**src/rtl/add_sub_result_pack_unit.sv**
```systemverilog
// Add/sub result pack stage: merges special-case select codes with the normal path into an
// IEEE-754 single word, one output register plus a skid entry. Optional flags: ADD_SUB_RES_FLAGS_EN.
module add_sub_result_pack_unit #(
    parameter int unsigned CNT_W = 16
) (
    input  logic             i_clk,
    input  logic             i_rst,
    input  logic             i_valid,
    output logic             o_ready,
    input  logic             i_add_sub,
    input  logic             i_sign_a,
    input  logic             i_sign_b,
    input  logic [1:0]       i_sel_exp,
    input  logic [1:0]       i_sel_man,
    input  logic             i_sign_n,
    input  logic [7:0]       i_exp_n,
    input  logic [22:0]      i_man_n,
    output logic             o_valid,
    input  logic             i_ready,
    output logic [31:0]      o_result,
    output logic             o_is_nan,
    output logic             o_is_inf,
    output logic             o_is_zero,
    input  logic             i_flag_clr,
    output logic             o_flag_nan,
    output logic             o_flag_inf,
    output logic             o_flag_zero,
    output logic [CNT_W-1:0] o_cnt_nan,
    output logic [CNT_W-1:0] o_cnt_inf,
    output logic [CNT_W-1:0] o_cnt_zero
);

    localparam int unsigned EXP_W = 8;
    localparam int unsigned MAN_W = 23;
    localparam int unsigned WORD_W = 1 + EXP_W + MAN_W;
    localparam logic [WORD_W-1:0] QNAN_WORD = 32'h7FC0_0000;

    typedef struct packed {
        logic [WORD_W-1:0] result;
        logic              is_nan;
        logic              is_inf;
        logic              is_zero;
    } beat_t;

    beat_t in_beat;
    beat_t out_q;
    beat_t skid_q;
    logic  skid_valid;
    logic  accept;
    logic  out_free;
    logic  eff_b;
    logic  dec_nan;
    logic  dec_inf;
    logic  dec_zero;

    assign accept   = i_valid & o_ready;
    assign out_free = ~o_valid | i_ready;
    assign eff_b    = i_sign_b ^ i_add_sub;

    // Priority decode: NaN, then Inf, then Zero, else normal path.
    always_comb begin
        in_beat  = '0;
        dec_nan  = (i_sel_man == 2'b11);
        dec_inf  = ~dec_nan & ((i_sel_man == 2'b10) | (i_sel_exp[0] & ~i_sel_man[0]));
        dec_zero = ~dec_nan & ~dec_inf & i_sel_exp[1];
        in_beat.is_nan  = dec_nan;
        in_beat.is_inf  = dec_inf;
        in_beat.is_zero = dec_zero;
        if (dec_nan) begin
            in_beat.result = QNAN_WORD;
        end else if (dec_inf) begin
            in_beat.result = {i_sign_n, {EXP_W{1'b1}}, MAN_W'(0)};
        end else if (dec_zero) begin
            in_beat.result = {i_sign_a & eff_b, (WORD_W - 1)'(0)};
        end else begin
            in_beat.result = {i_sign_n, i_exp_n, i_man_n};
        end
    end

    // Output register refills from the skid entry first so ordering is preserved.
    always_ff @(posedge i_clk) begin
        if (i_rst) begin
            out_q      <= '0;
            skid_q     <= '0;
            skid_valid <= 1'b0;
            o_valid    <= 1'b0;
            o_ready    <= 1'b1;
        end else if (out_free) begin
            if (skid_valid) begin
                out_q      <= skid_q;
                o_valid    <= 1'b1;
                skid_valid <= 1'b0;
                o_ready    <= 1'b1;
            end else if (accept) begin
                out_q   <= in_beat;
                o_valid <= 1'b1;
            end else begin
                o_valid <= 1'b0;
            end
        end else if (accept) begin
            skid_q     <= in_beat;
            skid_valid <= 1'b1;
            o_ready    <= 1'b0;
        end
    end

    assign o_result  = out_q.result;
    assign o_is_nan  = out_q.is_nan;
    assign o_is_inf  = out_q.is_inf;
    assign o_is_zero = out_q.is_zero;

`ifdef ADD_SUB_RES_FLAGS_EN
    logic [2:0]       event_vec;
    logic [2:0]       flag_q;
    logic [CNT_W-1:0] cnt_q [3];

    assign event_vec = {o_is_nan, o_is_inf, o_is_zero} & {3{o_valid & i_ready}};

    // Clear takes effect before a same-cycle event is counted.
    always_ff @(posedge i_clk) begin
        if (i_rst) begin
            flag_q <= '0;
            for (int k = 0; k < 3; k++) begin
                cnt_q[k] <= '0;
            end
        end else begin
            for (int k = 0; k < 3; k++) begin
                if (i_flag_clr) begin
                    flag_q[k] <= event_vec[k];
                    cnt_q[k]  <= CNT_W'(event_vec[k]);
                end else if (event_vec[k]) begin
                    flag_q[k] <= 1'b1;
                    if (cnt_q[k] != {CNT_W{1'b1}}) begin
                        cnt_q[k] <= cnt_q[k] + CNT_W'(1);
                    end
                end
            end
        end
    end

    assign o_flag_nan  = flag_q[2];
    assign o_flag_inf  = flag_q[1];
    assign o_flag_zero = flag_q[0];
    assign o_cnt_nan   = cnt_q[2];
    assign o_cnt_inf   = cnt_q[1];
    assign o_cnt_zero  = cnt_q[0];
`else
    logic unused_flag_clr;

    assign unused_flag_clr = i_flag_clr;
    assign o_flag_nan      = 1'b0;
    assign o_flag_inf      = 1'b0;
    assign o_flag_zero     = 1'b0;
    assign o_cnt_nan       = '0;
    assign o_cnt_inf       = '0;
    assign o_cnt_zero      = '0;
`endif

endmodule
```
**config.mk**
```make
export PLATFORM = ihp-sg13g2
export DESIGN_NAME = add_sub_result_pack_unit
export DESIGN_NICKNAME = d
export VERILOG_FILES = /design/src/rtl/add_sub_result_pack_unit.sv
export SDC_FILE = /design/constraint.sdc
export NUM_CORES = 1
export LEC_CHECK = 0
export BUFFER_PORTS_ARGS = -buffer_cell sg13g2_buf_2
export CORE_ASPECT_RATIO = 0.5
export CORE_UTILIZATION = 48
export CTS_CLUSTER_SIZE = 7
export DETAILED_ROUTE_END_ITERATION = 7
export PLACE_DENSITY = 0.78
export SYNTH_ARGS = -nofsm -noshare
export SYNTH_HDL_FRONTEND = slang
export SYNTH_SLANG_ARGS = --single-unit
```
**constraint.sdc**
```tcl
create_clock -name i_clk -period 0.94 [get_ports i_clk]
set_input_delay 0.188 -clock i_clk [delete_from_list [all_inputs] [get_ports i_clk]]
set_output_delay 0.188 -clock i_clk [all_outputs]
set_load 0.005 [all_outputs]
```
# --- After elaboration in Yosys (flattened, before gate mapping) ---
# Index checks and enable logic that the tools add are counted.
word_totals:
  reg_bits: 73
  word_cells: 44
classes:
  n_eq_ne: 3
  mux: 10
  bitwise: 14
  n_reduce_logical: 6
op_table:
  columns: ["cell", "count"]
  rows:
  - ["32-bit two-way mux", 3]
  - ["35-bit two-way mux", 2]
  - ["1-bit AND", 6]
  - ["2-bit AND reduction", 3]
  - ["1-bit two-way mux", 5]
  - ["1-bit inverter", 5]
  - ["2-bit == test (second input constant)", 2]
  - ["2-bit nonzero test", 2]
  - ["2-bit inequality test (second input constant)", 1]
  - ["1-bit bitwise OR", 2]
  - ["2-bit OR reduction", 1]
  - ["1-bit bitwise XOR", 1]

# --- Depth between registers and ports, before layout ---
# Gate-level depths: netlist of the first run.
logic_depth:
  word_depth: 12
  depth_mapped: 7

# --- Worst setup path after synthesis of the first run ---
# No wires, ideal clock.
synth_path:
  path_type: "reg-to-reg"
  start: "register o_valid"
  end: "register skid_q[1] in the netlist's numbering"
  setup_ns: 0.117
  arrival_ns: 0.819
  required_time_ns: 0.823
  setup_slack_ns: 0.004
  stages_incl_launch_ff: 6
  path_buffers: 1
  period_less_slack_ns: 0.936
  cell_sequence: "dfrbpq_1 nor2b_2 and3_1 buf_8 mux2_2 and2_1"
synth_between:
  elab_chain_len: 4
synth_lines:
  columns: ["item", "line_no", "text"]
  rows:
  - ["from (decl)", "18", "output logic o_valid,"]
  - ["from (signal assigned)", "86", "o_valid <= 1'b0;"]
  - ["from (signal assigned)", "91", "o_valid <= 1'b1;"]
  - ["from (signal assigned)", "96", "o_valid <= 1'b1;"]
  - ["1-bit inverter", "57", "assign out_free = ~o_valid | i_ready;"]
  - ["1-bit bitwise OR", "57", null]
  - ["1-bit inverter (no line)", null, null]
  - ["2-bit AND reduction (no line)", null, null]
  - ["to (signal assigned)", "101", "skid_q <= in_beat;"]
  - ["to (decl)", "47", "beat_t skid_q;"]
# Every way passes these cells.
# A chain may end at the register's enable or synchronous reset.

# --- Worst setup path after layout of the first run ---
layout_path:
  start: "register o_valid"
  end: "register skid_q[16] in the netlist's numbering"
# Same word-level chain as after synthesis.

==> metrics.md, run 1 <==
| Metric | Value |
|---|---|
| Peak supply drop | `14.36 mV` |
| Initial Util | `50.55%` |
| Num CTS Buffers | `17` |
| Power Density | `864.4 mW/mm²` |
| Highest clock rate | `1001 MHz` |
| Total gr overflow | `0` |
| Clock Path Buffers | `2` |
| Area delta synth->final | `43.14%` |
| Setup CP Type | `register to register` |
| Highest fanout seen on the critical path | `8` |
| Syn Inst Count | `460` |
| Global-route wire length before repair | `24,570 µm` |
| Metal2 WL | `9178 µm` |
| Final Hold Fails | `0` |
| CTS clk-pin slew, worst paths | `0.03 ns` |
| Grt Metal4 use | `0%` |
| Final worst path period need | `0.9987 ns` |
| Max Cap Viol | `0` |
| # IOs | `132` |
| Routed Antenna Nets | `0` |
| Worst skew pair latency | `0.30 ns` |
| Die area | `0.02560 mm²` |
| Antenna violations before repair | `0` |
| Final WL | `17,040 µm` |
| Share of layout cells above drive strength 1 | `29.71%` |
| Placed cells | `657` |
| HPWL after DPL | `12,350 µm` |
| Routed wl Metal4 | `512 µm` |
| Status | `finished with violations` |
| Mapped Avg Cell Area | `15.88 µm²` |
| Final Cycle Share | `106.2%` |
| Via Count | `3,647` |
| DR WL/cell | `24.69 µm` |
| Root buffer cell | `buf_8` |
| Failing checks | `max-fanout violations, negative setup slack` |
| Via/cell ratio | `5.286` |
| Hold Slack | `0.07497 ns` |
| Die height | `122.2 µm` |
| CP startpoint kind | `register` |
| Register area | `0.003578 mm²` |
| Main synth FF type | `dfrbpq_1` |
| Setup Skew | `0.003787 ns` |
| # DRC | `0` |
| Buffers on Ports | `79` |
| Worst slew margin | `90.47%` |
| Register bit total from synthesis | `73` |
| CP required | `1.10 ns` |
| Layout fillers | `624` |
| Die width | `209.5 µm` |
| Commonest cells after routing, fill and taps aside | `92 x buf_2, 73 x tiehi, 72 x dfrbpq_1` |
| Pins Over Slew Limit | `0` |
| N_diodes | `0` |
| DR WL Metal3 | `7341 µm` |
| Post-synthesis sequential area ratio | `48.96%` |
| Htree depth | `4` |
| Final setup TNS | `-1.222 ns` |
| DRT Pass-1 Iters | `4` |
| Core area | `0.01445 mm²` |
| Global route hottest layer | `Metal2` |
| GR Util All Layers | `8.450%` |
| Worst EP arrival | `1.16 ns` |
| Nets@finish | `729` |
| Worst-Margin Slew | `0.2390 ns` |
| Critical Path End Type | `register` |
| RSZ-0062 raised after global routing | `true` |
| Yosys warnings | `1` |
| Largest net degree at the start of global routing | `17` |
| Clock Sink Count | `73` |
| Mapped cell area | `0.007305 mm²` |
| Grt Metal2 use | `21.88%` |
| Pins over their fanout limit | `1` |
| Tapcell Cnt | `0` |
| Fin cells | `690` |
| Vias in the first global route | `3,747` |
| Initial DRC Count | `204` |
| Final WS setup | `-0.05865 ns` |
| CTS tree | `done` |
| Hold Path Class | `input port to register` |
| Final Setup Violations | `62` |
| Final core occ | `72.36%` |
| Leakage power | `343.6 nW` |
| Final GP Congestion | `0.5727` |
| Cell row count | `22` |
| Metal3 Use GR | `13.20%` |
| Area of the multi-input gates | `0.002965 mm²` |
| Most common cell after layout, fill and taps aside | `buf_2` |
| Cell variety after synth | `29` |
cell families (layout without fill, tap and decap cells):
kind of cell	Yosys count	in the layout	share of synthesized area, %
AND/OR/NAND/NOR	174	174	21.96
flip-flops	73	73	48.96
AO/OA/AOI/OAI	117	117	14.61
XOR/XNOR	1	1	0.1987
multiplexers	2	2	0.5216
buffers and inverters	91	199	13.56
other	2	124	0.1987
critical path, stage by stage, from the launching register on:
cell and delay, ns:
dfrbpq_1 0.18, nor2b_2 0.14, and3_2 0.19, buf_8 0.10, buf_16 0.08, nand3_1 0.08
a21oi_1 0.10
metrics by stage:
step / total power [mW] / cell area, µm² / worst slack (ns)
2_1_floorplan: 4.921 / 8190 / 0.004140
3_3_place_gp: 5.199 / 8918 / -0.05307
3_5_place_dp: 5.216 / 8925 / -0.2395
4_1_cts: 8.945 / 10020 / -0.03792
5_1_grt: 9.297 / 10460 / -0.1125
6_report: 9.039 / 10460 / -0.05865
what timing repair did:
item | CTS | global route
hold buffers | 0 | 0
pin swaps | 47 | 44
setup endpoints to repair | 61 | 70
resized for setup | 38 | 52
setup buffers | 6 | 3
cloned | 0 | 0
per-layer routing:
metal,share of wire (%),vias to the layer above
Metal3,43,101
Metal5,0.023,-
Metal2,54,1627
Metal4,3.0,2
Metal1,-,1917
final timing paths:
check | startpoint | cells past startpoint | end | slack [ns]
worst min-delay path | i_man_n[10] | 3 | o_result[10]$_SDFFE_PP0P_ | 0.07
worst min register to register | o_result[28]$_SDFFE_PP0P_ | 2 | o_result[28]$_SDFFE_PP0P_ | 0.30
worst max register to register | o_valid$_SDFFE_PP0P_ | 6 | skid_q[16]$_SDFFE_PP0P_ | -0.06
worst max-delay path | o_valid$_SDFFE_PP0P_ | 6 | skid_q[16]$_SDFFE_PP0P_ | -0.06
state kept, by name (all words and copies together), names as in the netlist:
name        flops
skid_q         35
o_valid         1
skid_valid      1
o_is_zero       1
o_ready         1
o_result       32
o_is_inf        1
o_is_nan        1
synthesized netlist by cell type (2+ instances only):
master,n,area [µm²]
nand3b_1,31,393.7
nand3_1,33,299.4
buf_4,5,72.58
nand2_1,30,217.7
a21oi_1,72,653.2
buf_16,2,90.72
nor2_1,25,181.4
nor3_1,20,181.4
and2_1,6,54.43
o21ai_1,44,399.2
buf_2,5,45.36
nor2b_1,2,18.14
inv_1,2,10.89
buf_1,64,464.5
buf_8,13,306.6
nand2b_1,21,190.5
dfrbpq_1,73,3576
area by class of cell:
| type | instances | share of cell area (%) |
|---|---|---|
| sequential | 73 | 34.22 |
| timing repair buffer | 173 | 21.19 |
| clock inverter | 7 | 0.3644 |
| clock buffer | 17 | 7.166 |
| multi-input combinational | 294 | 28.35 |
| tie | 124 | 8.607 |
| inverter | 2 | 0.1041 |
power by group:
group	internal, mW	switching (mW)	total [mW]
clock network	2.57	1.09	3.66
logic	0.470	0.464	0.934
registers	4.39	0.0540	4.44
total	7.43	1.61	9.04
No activity file was read; power rests on OpenSTA's default activity.
==> inputs of run 2 (changes only) <==
Settings changed: CORE_UTILIZATION 48 to 53, PLACE_DENSITY 0.78 to 0.82.
Clock period 0.94 ns to 1.1 ns, I/O delays scaled along.
==> metrics.md, run 2 (synthesis results as in run 1) <==
| Metric | Value |
|---|---|
| Fin cells | `659` |
| Core area | `0.01315 mm²` |
| Clock Path Buffers | `2` |
| Die area | `0.02372 mm²` |
| Max Cap Viol | `0` |
| Final core occ | `71.43%` |
| Leakage power | `300.8 nW` |
| Switching Share | `17.18%` |
| Hold Slack | `0.1009 ns` |
| Failing checks | `max-fanout violations` |
| Nets@finish | `698` |
| Share of layout cells above drive strength 1 | `19.27%` |
| NetSw | `1.288 mW` |
| Commonest cells after routing, fill and taps aside | `89 x buf_2, 73 x dfrbpq_1, 73 x tiehi` |
| Initial Util | `55.57%` |
| Initial DRC Count | `176` |
| Final Setup Violations | `0` |
| Largest net degree at the start of global routing | `17` |
| Most common cell after layout, fill and taps aside | `buf_2` |
| CTS tree | `done` |
| FF-to-FF path depth | `6` |
| Cell row count | `21` |
| CTS clk-pin slew, worst paths | `0.03 ns` |
| DP Worst Slack | `-0.1455 ns` |
| DR WL/cell | `23.24 µm` |
| Crit-path slowest cell | `dfrbpq_1` |
| Die height | `118.0 µm` |
| Highest clock rate | `954.3 MHz` |
| Hold Path Cell Cnt | `2` |
| Hold Path Class | `input port to register` |
| Worst path max stage delay | `0.20 ns` |
| CP Cell Sequence | `nor2b_2, and3_2, buf_8, buf_4, nor2_1, nor3_1` |
| Max reg flops | `35` |
| Overall Power | `7.495 mW` |
| Final GP Congestion | `0.5753` |
| Clock power share | `41.4%` |
| Hold_buf cts | `0` |
| Num CTS Buffers | `17` |
| Final WL | `15,320 µm` |
| Combinational power share | `8.0%` |
| Final Cycle Share | `95.26%` |
| Worst EP arrival | `1.21 ns` |
| Die width | `201.0 µm` |
| DRT Pass-1 Iters | `4` |
| Root buffer cell | `buf_8` |
| Setup CP Type | `register to register` |
| Pins Over Slew Limit | `0` |
| RSZ-0062 raised after global routing | `false` |
| Tapcell Cnt | `0` |
| Worst skew pair latency | `0.30 ns` |
| Critical path's top delay family | `simple AND/OR/NAND/NOR gates` |
| Top reg by flops | `skid_q` |
| Placed cells | `632` |
| Critical Path End Type | `register` |
| Final setup TNS | `0 ns` |
| Number of buffers and inverters on the critical path | `2` |
| Reg power frac | `50.6%` |
| Finished Cell Area | `0.009390 mm²` |
| Setup crit start | `o_valid$_SDFFE_PP0P_` |
| Post-DP Area | `0.008573 mm²` |
| Worst-Margin Slew | `0.1967 ns` |
| Routed Antenna Nets | `0` |
| Critical path depth | `6` |
| HPWL after DPL | `11,920 µm` |
| Htree depth | `4` |
| CP startpoint kind | `register` |
| Clock Sink Count | `73` |
| Pins over their fanout limit | `1` |
| FF-to-FF Start | `o_valid$_SDFFE_PP0P_` |
| Total gr overflow | `0` |
| Worst slew margin | `92.15%` |
| Antenna violations before repair | `0` |
| GR Util All Layers | `8.785%` |
| Via Count | `3,513` |
| Worst hold start | `i_rst` |
| Final Hold Fails | `0` |
| Setup Skew | `0.01050 ns` |
| Final worst path period need | `1.048 ns` |
| # IOs | `132` |
| Peak supply drop | `14.38 mV` |
| Final WS setup | `0.05210 ns` |
| Status | `finished with violations` |
| CP required | `1.26 ns` |
| Buffers on Ports | `79` |
| Power Density | `798.2 mW/mm²` |
| # DRC | `0` |
| Area delta synth->final | `28.54%` |
| Power Internal | `6.207 mW` |
| Via/cell ratio | `5.331` |
| Vias in the first global route | `3,617` |
| N_diodes | `0` |
| Global-route wire length before repair | `23,750 µm` |
| Highest fanout seen on the critical path | `8` |
-- run 2: cell count changes in the layout (fill, tap and decap cells not counted), sizes merged --
cell	delta
buf	-31
-- run 2: power by group through the flow --
stage	clock network (mW)	registers [mW]	logic, mW
floorplan	0	3.82	0.386
global placement	0	3.82	0.564
detailed placement	0	3.83	0.577
CTS	3.14	3.80	0.582
global route	3.26	3.80	0.671
finish	3.10	3.79	0.600
-- run 2: path summary, 6_finish.rpt --
check	end	slack [ns]
hold / removal	o_is_zero$_SDFFE_PP0P_	0.10
hold reg to reg	o_result[30]$_SDFFE_PP0P_	0.29
setup reg to reg	skid_q[31]$_SDFFE_PP0P_	0.05
setup / recovery	skid_q[31]$_SDFFE_PP0P_	0.05
-- run 2: final cells by class --
class                      count  area, µm²
fill                         612       3756
sequential                    73       3576
multi-input combinational    294       2731
timing repair buffer         142       1384
tie                          124      899.9
clock buffer                  17      749.3
clock inverter                 7      38.10
inverter                       2      10.89
-- run 2: timing repair --
item | in CTS | in global routing
hold endpoints to repair | 0 | 0
setup buffers | 0 | 3
endpoints found under the setup margin | 0 | 25
resized for setup | 0 | 2
-- run 2: routing by layer --
layer	vias up	routed length [µm]	part of all wire [%]	track usage, %
Metal2	1563	8136	53	21.92
Metal4	0	463	3.0	0
Metal3	99	6715	44	14.02
Metal1	1851	-	-	-
Metal5	-	0	0	0
==> inputs of run 3 (changes only) <==
Settings changed: CORE_UTILIZATION 53 to 30, PLACE_DENSITY 0.82 to default, TNS_END_PERCENT from default to 30.
==> metrics.md, run 3 (synthesis results as in run 1) <==
| Metric | Value |
|---|---|
| DR WL/cell | `23.50 µm` |
| Die height | `145.3 µm` |
| Top reg by flops | `skid_q` |
| # IOs | `132` |
| Worst-Margin Slew | `0.1995 ns` |
| Final Cycle Share | `96.29%` |
| Max Cap Viol | `0` |
| Die width | `255.7 µm` |
| Leakage power | `915.9 nW` |
| HPWL after DPL | `12,630 µm` |
| Peak supply drop | `12.57 mV` |
| Routed wl Metal4 | `285 µm` |
| Setup CP Type | `register to register` |
| Largest net degree at the start of global routing | `17` |
| Worst slew margin | `92.04%` |
| # DRC | `0` |
| Routed Antenna Nets | `0` |
| Power Density | `788.4 mW/mm²` |
| Final GP Congestion | `0.5058` |
| Register area | `0.003578 mm²` |
| Highest fanout seen on the critical path | `8` |
| Initial DRC Count | `238` |
| Hold Path Cell Cnt | `3` |
| Critical Path End Type | `register` |
| Failing checks | `max-fanout violations` |
| Initial Util | `31.33%` |
| Area of the multi-input gates | `0.002727 mm²` |
| Nets@finish | `707` |
| Most common cell after layout, fill and taps aside | `buf_2` |
| Worst path max stage delay | `0.21 ns` |
| Cell row count | `28` |
| Commonest cells after routing, fill and taps aside | `94 x buf_2, 73 x tiehi, 72 x a21oi_1, 72 x dfrbpq_1, 51 x tielo` |
| Setup Skew | `0.01433 ns` |
| Pins Over Slew Limit | `0` |
| Hold Slack | `0.1057 ns` |
| Hold Path Class | `input port to register` |
| Status | `finished with violations` |
| Via Count | `3,422` |
| RSZ-0062 raised after global routing | `true` |
| DRT Pass-1 Iters | `4` |
| N_diodes | `0` |
| Final WL | `15,700 µm` |
| Worst skew pair latency | `0.30 ns` |
| CP required | `1.25 ns` |
| Vias in the first global route | `3,547` |
| Tapcell Cnt | `0` |
| Die area | `0.03716 mm²` |
| Clock Path Buffers | `2` |
| Metal2 WL | `9253 µm` |
| Clock Sink Count | `73` |
| Max reg flops | `35` |
| CP Cell Sequence | `nor2b_2, and3_2, buf_8, buf_16, nand3_1, a21oi_1` |
| Total gr overflow | `0` |
| Final Hold Fails | `0` |
| Htree depth | `4` |
| Buffers on Ports | `79` |
| Via/cell ratio | `5.123` |
| Final Setup Violations | `0` |
| Root buffer cell | `buf_8` |
| Antenna violations before repair | `0` |
| Final core occ | `40.88%` |
| Pins over their fanout limit | `1` |
| Final worst path period need | `1.059 ns` |
| Share of layout cells above drive strength 1 | `20.36%` |
| GR Util All Layers | `5.603%` |
| Core area | `0.02332 mm²` |
| Area delta synth->final | `30.50%` |
| Worst EP arrival | `1.21 ns` |
| CTS clk-pin slew, worst paths | `0.03 ns` |
| Highest clock rate | `944.2 MHz` |
| Num CTS Buffers | `17` |
| Crit-path slowest cell | `and3_2` |
| FF-to-FF path depth | `6` |
| CTS tree | `done` |
| Global-route wire length before repair | `24,040 µm` |
| DR WL Metal3 | `6161 µm` |
| Layout fillers | `1,446` |
| CP startpoint kind | `register` |
run 3: cell count changes in the layout (fill, tap and decap cells not counted), sizes merged:
cell,delta
buf,+9
run 3: metrics by stage:
stage          cell area (µm²)  cells  total power [mW]  TNS [ns]  setup slack (ns)
2_1_floorplan             8190    582             4.205         0            0.1641
5_1_grt                   9533    668             7.792   -0.3125          -0.04487
3_5_place_dp              8649    638             4.424   -0.9516          -0.06270
3_3_place_gp              8649    638             4.415   -0.8033          -0.03823
4_1_cts                   9437    662             7.560         0           0.02269
6_report                  9533    668             7.516         0           0.04085
run 3: per-layer routing:
layer / GRT usage (%) / share of wire (%)
Metal5: 0 / 0
Metal4: 0 / 1.8
Metal2: 14.94 / 59
Metal3: 8.197 / 39
run 3: worst max-delay path, delay by kind of cell, from the launching register on:
family                 cells  cell delay, ns
and+or+nand+nor            3            0.46
AOI/OAI and AO/OA          1            0.09
buffers and inverters      2            0.17
DFF                        1            0.19
run 3: worst paths after layout:
check	startpoint	end	slack [ns]
max	o_valid$_SDFFE_PP0P_	skid_q[15]$_SDFFE_PP0P_	0.04
min	i_man_n[17]	skid_q[20]$_SDFFE_PP0P_	0.11
max reg2reg	o_valid$_SDFFE_PP0P_	skid_q[15]$_SDFFE_PP0P_	0.04
min reg2reg	o_result[26]$_SDFFE_PP0P_	o_result[26]$_SDFFE_PP0P_	0.29
run 3: cell type report:
class	instances	share of cell area, %
clock buffers	17	7.861
clock inverters	7	0.3997
inverters	2	0.1142
multi-input cells	294	28.61
flip-flops and latches	73	37.53
tie cells	124	9.440
repair buffers	151	16.04
run 3: where the power goes:
part	total [mW]	switching, mW	internal (mW)
Clock	3.10	0.912	2.19
Sequential	3.79	0.0409	3.75
Combinational	0.618	0.342	0.277
run 3: what timing repair did:
item / 4_1_cts / 5_1_grt
gates resized for setup: 0 / 7
setup buffers: 0 / 6
hold buffers: 0 / 0
endpoints found under the setup margin: 0 / 30
